===== src/rtl/pipe_addsub_nbit.sv =====
// pipe_addsub_nbit
//   Pipelined WIDTH-bit adder/subtractor. The carry chain is cut into SEG_W-bit
//   segments with one register stage per segment (STAGES = WIDTH/SEG_W).
//   Operand bits that are still unresolved ride along in skew registers. The
//   result segments that are already resolved are held in deskew registers, so
//   OUT leaves the last stage as one word.
//   All stages advance together whenever the output slot is empty or is being
//   consumed. Backpressure therefore freezes the whole pipe.
// Ports
//   CLK        rising-edge clock
//   RST_N      asynchronous active-low reset
//   IN_VALID   operands valid            IN_READY   operation accepted this cycle
//   A, B       operands                  SUB        1: A-B, 0: A+B
//   SIGNED     1: OVF is signed overflow, 0: OVF is unsigned carry/borrow
//   OUT_VALID  result valid              OUT_READY  downstream accepts result
//   OUT        result modulo 2^WIDTH     COUT       carry out (SUB: 1 = no borrow)
//   OVF        overflow flag
module pipe_addsub_nbit #(
  parameter int WIDTH = 16,
  parameter int SEG_W = 4
) (
  input  logic             CLK,
  input  logic             RST_N,
  input  logic             IN_VALID,
  output logic             IN_READY,
  input  logic [WIDTH-1:0] A,
  input  logic [WIDTH-1:0] B,
  input  logic             SUB,
  input  logic             SIGNED,
  output logic             OUT_VALID,
  input  logic             OUT_READY,
  output logic [WIDTH-1:0] OUT,
  output logic             COUT,
  output logic             OVF
);
  localparam int STAGES = WIDTH / SEG_W;
  localparam int LAST   = STAGES - 1;

  if (WIDTH < 2) begin : g_chk_width
    $error("pipe_addsub_nbit: WIDTH must be at least 2");
  end
  if (SEG_W < 1) begin : g_chk_seg
    $error("pipe_addsub_nbit: SEG_W must be at least 1");
  end else if (WIDTH % SEG_W != 0) begin : g_chk_seg
    $error("pipe_addsub_nbit: WIDTH must be a multiple of SEG_W");
  end

  // One segment of the carry chain: {carry_out, sum}.
  function automatic logic [SEG_W:0] seg_add(input logic [SEG_W-1:0] x,
                                             input logic [SEG_W-1:0] y,
                                             input logic             cin);
    return {1'b0, x} + {1'b0, y} + {{SEG_W{1'b0}}, cin};
  endfunction

  // Overflow from the operand MSBs (B already conditionally inverted).
  function automatic logic ovf_calc(input logic sgn, input logic sub,
                                    input logic a_msb, input logic b_msb,
                                    input logic r_msb, input logic cout);
    if (sgn) return (a_msb == b_msb) && (r_msb != a_msb);
    return sub ? ~cout : cout;
  endfunction

  logic adv;
  assign adv      = ~OUT_VALID | OUT_READY;
  assign IN_READY = adv;

  genvar k;
  for (k = 0; k < STAGES; k++) begin : g_stg
    // UW: operand bits still unresolved on entry; RW: result bits resolved here.
    localparam int UW = WIDTH - k * SEG_W;
    localparam int RW = (k + 1) * SEG_W;

    logic          v_in, c_in, s_in, g_in;
    logic [UW-1:0] a_in, b_in;
    logic [SEG_W:0] sum;
    logic [RW-1:0] r_new;
    logic          vld_q, vld_d, c_q, c_d;
    logic [RW-1:0] r_q, r_d;

    if (k == 0) begin : g_src
      assign v_in  = IN_VALID;
      assign c_in  = SUB;
      assign s_in  = SUB;
      assign g_in  = SIGNED;
      assign a_in  = A;
      assign b_in  = SUB ? ~B : B;
      assign r_new = sum[SEG_W-1:0];
    end else begin : g_src
      assign v_in  = g_stg[k-1].vld_q;
      assign c_in  = g_stg[k-1].c_q;
      assign s_in  = g_stg[k-1].g_skew.sub_q;
      assign g_in  = g_stg[k-1].g_skew.sgn_q;
      assign a_in  = g_stg[k-1].g_skew.a_q;
      assign b_in  = g_stg[k-1].g_skew.b_q;
      assign r_new = {sum[SEG_W-1:0], g_stg[k-1].r_q};
    end

    assign sum = seg_add(a_in[SEG_W-1:0], b_in[SEG_W-1:0], c_in);

    always_comb begin
      vld_d = vld_q;
      c_d   = c_q;
      r_d   = r_q;
      if (adv) begin
        vld_d = v_in;
        c_d   = sum[SEG_W];
        r_d   = r_new;
      end
    end

    always_ff @(posedge CLK or negedge RST_N) begin
      if (!RST_N) begin
        vld_q <= 1'b0;
        c_q   <= 1'b0;
        r_q   <= '0;
      end else begin
        vld_q <= vld_d;
        c_q   <= c_d;
        r_q   <= r_d;
      end
    end

    if (k < LAST) begin : g_skew
      // Upper operand segments and the mode bits travel with the operation.
      logic [UW-SEG_W-1:0] a_q, a_d, b_q, b_d;
      logic                sub_q, sub_d, sgn_q, sgn_d;

      always_comb begin
        a_d   = a_q;
        b_d   = b_q;
        sub_d = sub_q;
        sgn_d = sgn_q;
        if (adv) begin
          a_d   = a_in[UW-1:SEG_W];
          b_d   = b_in[UW-1:SEG_W];
          sub_d = s_in;
          sgn_d = g_in;
        end
      end

      always_ff @(posedge CLK or negedge RST_N) begin
        if (!RST_N) begin
          a_q   <= '0;
          b_q   <= '0;
          sub_q <= 1'b0;
          sgn_q <= 1'b0;
        end else begin
          a_q   <= a_d;
          b_q   <= b_d;
          sub_q <= sub_d;
          sgn_q <= sgn_d;
        end
      end
    end else begin : g_tail
      // The top segment holds the operand MSBs, so overflow is settled here.
      logic ovf_q, ovf_d;

      always_comb begin
        ovf_d = ovf_q;
        if (adv) begin
          ovf_d = ovf_calc(g_in, s_in, a_in[UW-1], b_in[UW-1],
                           sum[SEG_W-1], sum[SEG_W]);
        end
      end

      always_ff @(posedge CLK or negedge RST_N) begin
        if (!RST_N) ovf_q <= 1'b0;
        else        ovf_q <= ovf_d;
      end
    end
  end

  assign OUT_VALID = g_stg[LAST].vld_q;
  assign OUT       = g_stg[LAST].r_q;
  assign COUT      = g_stg[LAST].c_q;
  assign OVF       = g_stg[LAST].g_tail.ovf_q;

endmodule

===== config.mk =====
export PLATFORM = asap7
export DESIGN_NAME = pipe_addsub_nbit
export DESIGN_NICKNAME = d
export VERILOG_FILES = /design/src/rtl/pipe_addsub_nbit.sv
export SDC_FILE = /design/constraint.sdc
export NUM_CORES = 1
export LEC_CHECK = 0
export ABC_AREA = 0
export BUFFER_PORTS_ARGS = -buffer_cell BUFx2_ASAP7_75t_R
export CAP_MARGIN = 20
export CORE_MARGIN = 1
export CORE_UTILIZATION = 50
export CORNER = WC
export CTS_CLUSTER_SIZE = 20
export DETAILED_ROUTE_END_ITERATION = 16
export PLACE_DENSITY_LB_ADDON = 0.15
export SYNTH_ARGS = -nofsm -noshare
export SYNTH_HDL_FRONTEND = slang
export SYNTH_SLANG_ARGS = --single-unit

===== constraint.sdc =====
# times in ps, capacitances in fF
create_clock -name CLK -period 520 [get_ports CLK]
set_input_delay 104 -clock CLK [delete_from_list [all_inputs] [get_ports CLK]]
set_output_delay 104 -clock CLK [all_outputs]
set_load 0.5 [all_outputs]

# == Word-level counts from Yosys, hierarchy flattened ==
# Index checks and enable logic that the tools add are counted.
# totals
ff_bits,103
latchBits,0
ramBits,0
rom_bits,0
elab_cells,46
n_memories,0
# op_classes
n_addsub,8
n_mul,0
div_mod_pow,0
n_lt_le_gt_ge,0
eq_ne,2
shift,0
n_mux,6
bitwise_logic,4
n_reduce_logical,1
# ops
cell,n
4-bit by 4-bit adder with 5-bit output,4
5-bit by 1-bit adder with 5-bit output,4
16-bit two-way mux,1
16-bit inverter,1
1-bit two-way mux,5
1-bit inverter,2
1-bit equality test,1
1-bit logical AND,1
1-bit inequality test,1
1-bit OR,1

# == Logic depth before layout (Yosys ltp) ==
# Gate-level depths: netlist (run 1).
# logic_depth
depth_word,6
depth_mapped,10

# == Worst setup path before layout (run 1) ==
# No wires, ideal clock.
# synth_path
path_kind,input port to flip-flop
from,in SUB
to,reg g_stg[0].r_q[3]
arrival_ps,454.9
slack_ps,30.3
path_stages,7
n_path_buf,2
path_cell_list,BUFx2 -> BUFx2 -> XNOR2x2 -> FAx1 -> FAx1 -> FAx1 -> AO21x1
# synth_between
elab_chain_len,3
# synth_rtl
item,line,rtl
start: declaration,28,"input logic SUB,"
16-bit two-way mux,86,assign b_in = SUB ? ~B : B;
4-bit by 4-bit adder with 5-bit output,52,"return {1'b0, x} + {1'b0, y} + {{SEG_W{1'b0}}, cin};"
5-bit by 1-bit adder with 5-bit output (*),52,
net g_stg[0].sum[3],75,logic [SEG_W:0] sum;
end signal: assignment,119,r_q <= r_d;
end: declaration,78,"logic [RW-1:0] r_q, r_d;"
# The timed path passes the listed nets; every way through them passes the cells marked *.
# A chain may end at the register's enable or synchronous reset.

# == Worst setup path in the final report (run 1) ==
# layout_path
from,reg g_stg[2].g_skew.b_q[0]
to,"reg g_stg[3].r_q[15], in the netlist OUT[15]"
# layout_between
elab_chain_len,2
# layout_rtl
item,line,rtl
start: declaration,125,"logic [UW-SEG_W-1:0] a_q, a_d, b_q, b_d;"
start signal: assignment,144,b_q <= '0;
start signal: assignment,149,b_q <= b_d;
4-bit by 4-bit adder with 5-bit output,52,
5-bit by 1-bit adder with 5-bit output,52,
end signal: assignment,119,
end: declaration,78,
# Every way passes these cells.

==> flow_metrics.env, run 1 <==
export IMPL_vdd_drop_max_v=0.00312
export IMPL_drtIter0Drc=134
export IMPL_period_share_pct=92.7
export IMPL_grt_pass1_wl_mm=1.76
export IMPL_critPathKind="reg -> reg"
export IMPL_max_cap_violations=0
export IMPL_worstPathRequired_ps=587
export IMPL_m3_length_um=516
export IMPL_cts_hold_buf=0
export IMPL_yosysWarnings=1
export IMPL_grt_usage_pct=7.07
export IMPL_tightest_slew_ps=199
export IMPL_fin_setup_tns_ps=0
export IMPL_boundaryPins=58
export IMPL_grt_max_degree=60
export IMPL_grt_pass1_vias=3912
export IMPL_dieArea_sq_um=191
export IMPL_fin_area_sq_um=82.0
export IMPL_viasPerCell=5.91
export IMPL_wire_per_inst_um=1.54
export IMPL_vias=3993
export IMPL_die_h_um=13.8
export IMPL_place_area_sq_um=80.2
export IMPL_syn_cell_area_sq_um=69.9
export IMPL_place_gp_congestion=0.540
export IMPL_core_area_sq_um=137
export IMPL_grt_setup_unrepaired="no"
export IMPL_whs_endpoint="g_stg[0].g_skew.a_q[0]"
export IMPL_clk_latency_ps=96
export IMPL_finalClockSkew_ps=6.53
export IMPL_synth_seq_cells=103
export IMPL_power_density_mw_per_mm2=9220
export IMPL_cts_clk_slew_worst_paths_ps=42
export IMPL_row_count=43
export IMPL_drc=0
export IMPL_synth_avg_cell_area_sq_um=0.162
export IMPL_synth_cells=431
export IMPL_cts_made_buffers=9
export IMPL_critPathArrivalTime_ps=550
export IMPL_port_buffers=57
export IMPL_status="finished, final reports clean"
export IMPL_r2r_end="OUT[15]"
export IMPL_clk_root_buffer_cell="BUFx4"
export IMPL_finalCriticalPeriod_ps=482
export IMPL_nets=637
export IMPL_ant_nets=0
export IMPL_slew_viol_final=0
export IMPL_timing_rr_start="g_stg[2].g_skew.b_q[0]"
export IMPL_post_cts_resized=0
export IMPL_die_w_um=13.8
export IMPL_hpwl_um=726
export IMPL_drive_above_1_share_pct=31.9
export IMPL_start_util_pct=51.1
export IMPL_cts_tree="done"
export IMPL_r2r_slack_ps=38
export IMPL_p_leak_uw=0.671
export IMPL_hold_viol_final=0
export IMPL_final_util_pct=60.0
export IMPL_ctsLongestPathBuffers=2
export IMPL_cts_setup_buffers=0
export IMPL_cp_max_fo=3
export IMPL_htree_levels=3
export IMPL_min_path_type="in -> reg"
export IMPL_ys_types=23
export IMPL_cp_start_kind="flop"
export IMPL_slew_headroom_pct=37.8
export IMPL_routed_wl_m4_um=75
export IMPL_hold_path_startpoint="A[4]"
export IMPL_area_growth_syn_to_layout_pct=17.3
export IMPL_wl_mm=1.04
export IMPL_drt_m2_wl_um=401
export IMPL_clock_sinks=103
export IMPL_fmax_ghz=2.07
export IMPL_drt_pass1_iterations=4
export IMPL_whs_path_depth=2
export IMPL_total_power_uw=756
export IMPL_diodes=0
export IMPL_r2r_cells=8
export IMPL_yosysSeqAreaShare_pct=55.9
export IMPL_grt_ovfl_total=0
export IMPL_final_cell_mix="DFFASRHQNx1 (103), TIEHIx1 (103), BUFx2 (61)"
export IMPL_setup_violations=0
export IMPL_end_kind="flop"
[critical path, cell delays in order (launching register included)]
cell and delay, ps:
DFFASRHQNx1 93, INVx1 34, FAx1 44, FAx1 48
INVx2 27, FAx1 65, XNOR2x2 73, XNOR2x2 43
AO21x1 27
[kinds of logic after synthesis]
logic type               after synthesis  synth area share [%]
adder cells (fa/ha/maj)               15                  4.28
AND/OR/NAND/NOR                      110                  13.9
other                                  1                0.0626
AO/OA/AOI/OAI                        107                  15.9
buffers and inverters                 77                  5.97
flip-flops                           103                  55.9
XOR/XNOR                              18                  4.13
[per-stage QoR]
step / instances / worst slack [ps] / hold slack [ps]
floorplan: 533 / 30.3 / 75.8
global placement: 660 / 53.2 / 80.6
detailed placement: 660 / 41.4 / 81.4
CTS: 676 / 33.9 / 27.4
global route: 676 / 22.1 / 20.5
finish: 676 / 37.9 / 31.9
[state kept, by name, indices dropped and copies added (netlist names)]
name / cells
g_stg.g_skew.sub_q: 3
g_stg.vld_q: 3
g_stg.g_skew.a_q: 24
COUT: 1
OUT_VALID: 1
OVF: 1
g_stg.g_skew.sgn_q: 3
g_stg.g_skew.b_q: 24
OUT: 16
g_stg.c_q: 3
g_stg.r_q: 24
[worst max path at each step]
stage,startpoint,to,depth (start not counted)
after CTS,g_stg[2].g_skew.b_q[0],OUT[15],8
after global placement,g_stg[2].g_skew.b_q[0],OUT[15],8
after floorplan,SUB,g_stg[0].r_q[3],7
after detailed placement,g_stg[2].g_skew.b_q[0],OUT[15],8
after global routing,g_stg[2].g_skew.b_q[0],OUT[15],8
final,g_stg[2].g_skew.b_q[0],OUT[15],8
[power by group]
| part | switching, uW | internal (uW) |
|---|---|---|
| Combinational | 151 | 157 |
| Clock | 55.4 | 45.0 |
| Sequential | 46.3 | 301 |
| Total | 252 | 503 |
[routing by layer]
metal	global-route usage (%)	part of all wire, %	up-vias
M4	2.54	7.2	45
M3	13.9	50	164
M7	0	0	-
M2	15.6	39	2276
M6	0	0	0
M5	2.97	4.4	0
M1	-	-	1508
[area by class of cell]
cell class | instances | area [sq um]
sequential | 103 | 39.0
tap | 86 | 2.51
timing repair buffer | 66 | 5.13
inverter | 52 | 2.39
multi-input combinational | 250 | 26.6
fill | 743 | 54.7
clock inverter | 2 | 0.146
tie | 103 | 4.51
clock buffer | 14 | 1.62
[Yosys cell counts]
cell type | count | area [sq um]
AND2x2 | 53 | 4.64
AND3x1 | 2 | 0.175
AO21x1 | 34 | 2.97
AOI21x1 | 41 | 4.78
BUFx2 | 23 | 1.68
BUFx3 | 2 | 0.175
DFFASRHQNx1 | 103 | 39.0
FAx1 | 14 | 2.86
INVx1 | 50 | 2.19
INVx2 | 1 | 0.0583
INVx3 | 1 | 0.0729
MAJx2 | 1 | 0.131
NAND2x1 | 30 | 2.62
NOR2x1 | 22 | 1.92
NOR2x2 | 1 | 0.146
OA211x2 | 2 | 0.233
OA21x2 | 28 | 2.86
OAI21x1 | 2 | 0.233
OR2x2 | 1 | 0.0875
OR3x1 | 1 | 0.0875
TIEHIx1 | 1 | 0.0437
XNOR2x2 | 4 | 0.642
XOR2x2 | 14 | 2.25
Power figures use the tool's default switching activity.
==> run 2, diff against run 1 <==
--- a/config.mk
+++ b/config.mk
@@ -9,11 +9,11 @@
 export BUFFER_PORTS_ARGS = -buffer_cell BUFx2_ASAP7_75t_R
 export CAP_MARGIN = 20
 export CORE_MARGIN = 1
-export CORE_UTILIZATION = 50
+export CORE_UTILIZATION = 30
 export CORNER = WC
 export CTS_CLUSTER_SIZE = 20
 export DETAILED_ROUTE_END_ITERATION = 16
-export PLACE_DENSITY_LB_ADDON = 0.15
+export GPL_ROUTABILITY_DRIVEN = 0
 export SYNTH_ARGS = -nofsm -noshare
 export SYNTH_HDL_FRONTEND = slang
 export SYNTH_SLANG_ARGS = --single-unit
==> run 2 against run 1 <==
Design area is 0.80% higher. Register-to-register slack worse by 3 ps. Global-route usage is 2.4 points lower. Clock skew is 0.75 ps higher. Die area is 56% higher. Critical path depth stayed put. Non-clock buffer count stayed put. Largest power group unchanged.
==> flow_metrics.env, run 2 (same netlist as run 1, synthesis figures left out) <==
export IMPL_boundaryPins=58
export IMPL_cts_tree="done"
export IMPL_area_growth_syn_to_layout_pct=18.2
export IMPL_core_area_sq_um=230
export IMPL_clk_root_buffer_cell="BUFx4"
export IMPL_clock_sinks=103
export IMPL_grt_ovfl_total=0
export IMPL_drc=0
export IMPL_drive_above_1_share_pct=31.7
export IMPL_critPathArrivalTime_ps=552
export IMPL_finalCriticalPeriod_ps=485
export IMPL_path_depth=8
export IMPL_cp_max_fo=3
export IMPL_max_cap_violations=0
export IMPL_die_h_um=17.3
export IMPL_diodes=0
export IMPL_vdd_drop_max_v=0.00201
export IMPL_regArea_sq_um=39.0
export IMPL_wire_per_inst_um=1.58
export IMPL_fillCellCount=1084
export IMPL_clk_latency_ps=97
export IMPL_hpwl_um=788
export IMPL_path_buf_inv=2
export IMPL_die_w_um=17.3
export IMPL_fin_cells=701
export IMPL_p_int_uw=502
export IMPL_crit_slowest_cell="DFFASRHQNx1"
export IMPL_cts_hold_buf=0
export IMPL_grt_usage_pct=4.67
export IMPL_min_path_type="in -> async"
export IMPL_final_util_pct=35.9
export IMPL_post_cts_resized=0
export IMPL_swShare_pct=33.5
export IMPL_ant_nets=0
export IMPL_switchingPower_uw=253
export IMPL_hold_viol_final=0
export IMPL_clkPwrFrac_pct=13.3
export IMPL_grt_setup_unrepaired="no"
export IMPL_port_buffers=57
export IMPL_end_kind="flop"
export IMPL_setup_violations=0
export IMPL_status="finished, final reports clean"
export IMPL_period_share_pct=93.2
export IMPL_critPathKind="reg -> reg"
export IMPL_path_cells="INVx1, FAx1, FAx1, INVx2, FAx1, XNOR2x2, XNOR2x2, AO21x1"
export IMPL_htree_levels=3
export IMPL_r2r_cells=8
export IMPL_drt_pass1_iterations=3
export IMPL_fin_setup_tns_ps=0
export IMPL_top_regs="g_stg.g_skew.a_q x24, g_stg.g_skew.b_q x24, g_stg.r_q x24"
export IMPL_fmax_ghz=2.06
export IMPL_dieArea_sq_um=298
export IMPL_start_util_pct=30.4
export IMPL_viasPerCell=5.60
export IMPL_grt_pass1_vias=3879
export IMPL_grt_max_degree=59
export IMPL_drtIter0Drc=106
export IMPL_cts_clk_slew_worst_paths_ps=43
export IMPL_final_cell_mix="DFFASRHQNx1 (103), TIEHIx1 (103), BUFx2 (59)"
export IMPL_slew_viol_final=0
export IMPL_cts_made_buffers=9
export IMPL_tightest_slew_ps=231
export IMPL_cpLargestDelayFamily="adder cells"
export IMPL_cts_setup_buffers=0
export IMPL_comb_power_share_pct=40.7
export IMPL_multiInputGateArea_sq_um=26.6
export IMPL_crit_top_cell="FAx1"
export IMPL_power_density_mw_per_mm2=9150
export IMPL_p_leak_uw=0.670
export IMPL_finalClockSkew_ps=7.29
export IMPL_ctsLongestPathBuffers=2
export IMPL_slew_headroom_pct=27.7
export IMPL_critical_path_max_stage_delay_ps=93
export IMPL_grt_pass1_wl_mm=1.82
export IMPL_seq_power_share_pct=46.0
export IMPL_place_area_sq_um=80.9
export IMPL_dp_cells=686
export IMPL_nets=637
export IMPL_row_count=56
export IMPL_fin_area_sq_um=82.6
export IMPL_cp_start_kind="flop"
export IMPL_wl_mm=1.11
export IMPL_vias=3928
export IMPL_worstPathRequired_ps=587
==> run 2: worst paths after layout <==
kind | startpoint | end | slack (ps)
setup / recovery | g_stg[2].g_skew.b_q[0] | OUT[15] | 35
hold / removal | RST_N | OUT[9] | 30
setup reg to reg | g_stg[2].g_skew.b_q[0] | OUT[15] | 35
hold reg to reg | g_stg[1].r_q[3] | g_stg[2].r_q[3] | 73
max in group asynchronous | RST_N | g_stg[1].g_skew.b_q[5] | 320
min in group CLK | A[15] | g_stg[0].g_skew.a_q[11] | 32
==> run 2: layer usage <==
metal / wire length, um / GRT usage, %
M3: 556 / 9.35
M2: 440 / 10.2
M7: 0 / 0
M5: 42 / 1.44
M6: 0 / 0
M4: 72 / 2.01
==> run 2: worst register-to-register path: stages (launching register included) <==
cell         delay [ps]
DFFASRHQNx1          93
INVx1                33
FAx1                 44
FAx1                 49
INVx2                27
FAx1                 66
XNOR2x2              73
XNOR2x2              44
AO21x1               27
==> run 2: power by group through the flow <==
stage	combinational (uW)	clock [uW]	sequential [uW]
after floorplan	266	0	349
after global placement	307	0	354
after detailed placement	311	0	355
after CTS	312	103	349
after global routing	328	108	353
final	308	100	348
==> run 2: layout make-up <==
class / instances / area share, %
Sequential cell: 103 / 47.2
Multi-Input combinational cell: 250 / 32.2
Timing Repair Buffer: 66 / 6.14
Tie cell: 103 / 5.45
Tap cell: 112 / 3.95
Inverter: 52 / 2.89
Clock buffer: 13 / 1.91
Clock inverter: 2 / 0.176
==> run 2: stage by stage <==
| step | setup WS (ps) | hold slack, ps | total power, uW |
|---|---|---|---|
| after floorplan | 30.3 | 75.8 | 614 |
| after global routing | 9.57 | 21.6 | 789 |
| after CTS | 35.0 | 26.1 | 764 |
| after global placement | 50.7 | 79.8 | 662 |
| final | 35.2 | 30.2 | 756 |
| after detailed placement | 43.1 | 79.0 | 666 |
==> run 3, diff against run 2 <==
==> constraint.sdc (replaced) <==
# times in ps, capacitances in fF
create_clock -name CLK -period 520 [get_ports CLK]
set_input_delay 130 -clock CLK [delete_from_list [all_inputs] [get_ports CLK]]
set_output_delay 130 -clock CLK [all_outputs]
set_load 10 [all_outputs]
==> run 3 against run 2 <==
Sequential power is essentially flat. Largest power group is now combinational cells. Final cell count is 0.14% higher. Die area is the same. Sequential share of layout area down 0.075 points. Critical path type is now reg -> out. Clock skew is 0.93 ps higher.
==> flow_metrics.env, run 3 (same netlist as run 1, synthesis figures left out) <==
export IMPL_min_path_type="in -> async"
export IMPL_end_kind="output port"
export IMPL_drc=0
export IMPL_grt_usage_pct=4.95
export IMPL_slew_viol_final=0
export IMPL_boundaryPins=58
export IMPL_port_buffers=57
export IMPL_grt_pass1_wl_mm=1.92
export IMPL_cts_hold_buf=0
export IMPL_slew_headroom_pct=38.1
export IMPL_hpwl_um=816
export IMPL_die_h_um=17.3
export IMPL_post_cts_resized=0
export IMPL_critPathKind="reg -> out"
export IMPL_nets=637
export IMPL_critPathArrivalTime_ps=364
export IMPL_ant_nets=0
export IMPL_grt_max_degree=56
export IMPL_cts_setup_buffers=0
export IMPL_fin_cells=702
export IMPL_vias=3985
export IMPL_finalClockSkew_ps=8.21
export IMPL_cts_made_buffers=9
export IMPL_start_util_pct=30.4
export IMPL_dp_cells=686
export IMPL_ctsLongestPathBuffers=2
export IMPL_diodes=0
export IMPL_power_density_mw_per_mm2=10000
export IMPL_row_count=56
export IMPL_vdd_drop_max_v=0.00252
export IMPL_fmax_ghz=2.03
export IMPL_viasPerCell=5.68
export IMPL_max_cap_violations=0
export IMPL_cts_tree="done"
export IMPL_cp_max_fo=39
export IMPL_grt_setup_unrepaired="no"
export IMPL_p_leak_uw=0.672
export IMPL_core_area_sq_um=230
export IMPL_period_share_pct=94.9
export IMPL_hold_slack_ps=29.3
export IMPL_status="finished, final reports clean"
export IMPL_htree_levels=3
export IMPL_drt_pass1_iterations=3
export IMPL_dieArea_sq_um=298
export IMPL_die_w_um=17.3
export IMPL_finalCriticalPeriod_ps=494
export IMPL_wire_per_inst_um=1.63
export IMPL_clk_root_buffer_cell="BUFx4"
export IMPL_area_growth_syn_to_layout_pct=18.4
export IMPL_cts_clk_slew_worst_paths_ps=45
export IMPL_grt_pass1_vias=3914
export IMPL_grt_ovfl_total=0
export IMPL_fin_setup_tns_ps=0
export IMPL_drive_above_1_share_pct=31.9
export IMPL_hold_viol_final=0
export IMPL_final_cell_mix="DFFASRHQNx1 (103), TIEHIx1 (103), BUFx2 (60)"
export IMPL_clk_latency_ps=98
export IMPL_setup_violations=0
export IMPL_tightest_slew_ps=198
export IMPL_drtIter0Drc=154
export IMPL_cp_start_kind="flop"
export IMPL_clock_sinks=103
export IMPL_r2r_slack_ps=41
export IMPL_top_regs="g_stg.g_skew.a_q x24, g_stg.g_skew.b_q x24, g_stg.r_q x24"
export IMPL_worstPathRequired_ps=390
export IMPL_wl_mm=1.15
export IMPL_final_util_pct=35.9
-- run 3: per-stage QoR --
stage | total power (uW) | cell area, sq um | setup slack, ps
finish | 830 | 82.8 | 26.3
global route | 865 | 82.8 | 4.93
CTS | 838 | 82.8 | 20.4
detailed placement | 735 | 80.9 | 46.0
global placement | 729 | 80.9 | 52.1
floorplan | 682 | 74.4 | 4.29
-- run 3: worst paths after layout --
kind                                   startpoint                endpoint  cells after the start
max reg2reg                g_stg[2].g_skew.b_q[0]                 OUT[15]                      8
min in group CLK                             A[5]  g_stg[0].g_skew.a_q[1]                      2
max in group asynchronous                   RST_N   g_stg[2].g_skew.sgn_q                      2
min reg2reg                       g_stg[1].r_q[3]         g_stg[2].r_q[3]                      1
max                                     OUT_VALID                IN_READY                      3
min                                         RST_N  g_stg[1].g_skew.a_q[1]                      1
-- run 3: layout make-up --
class	count	area (sq um)
Tie cell	103	4.51
Multi-Input combinational cell	250	26.6
Clock buffer	13	1.55
Timing Repair Buffer	66	5.09
Clock inverter	3	0.292
Inverter	52	2.39
Tap cell	112	3.27
Fill cell	1111	147
Sequential cell	103	39.0
-- run 3: per-layer routing --
layer / wire length [um] / global-route usage (%) / vias up
M1: - / - / 1509
M2: 468 / 11.3 / 2269
M3: 563 / 9.58 / 160
M4: 65 / 1.52 / 47
M5: 48 / 2.02 / 0
M6: 0 / 0 / 0
M7: 0 / 0 / -
-- run 3: critical path, stage by stage (launching register included) --
cell and delay (ps):
DFFASRHQNx1 107, NOR2x2 39, INVx8 37, BUFx2 76
-- run 3: power breakdown --
part / switching [uW] / total [uW] / internal, uW
Sequential: 46.7 / 348 / 301
Combinational: 218 / 376 / 157
Clock: 60.4 / 106 / 45.1
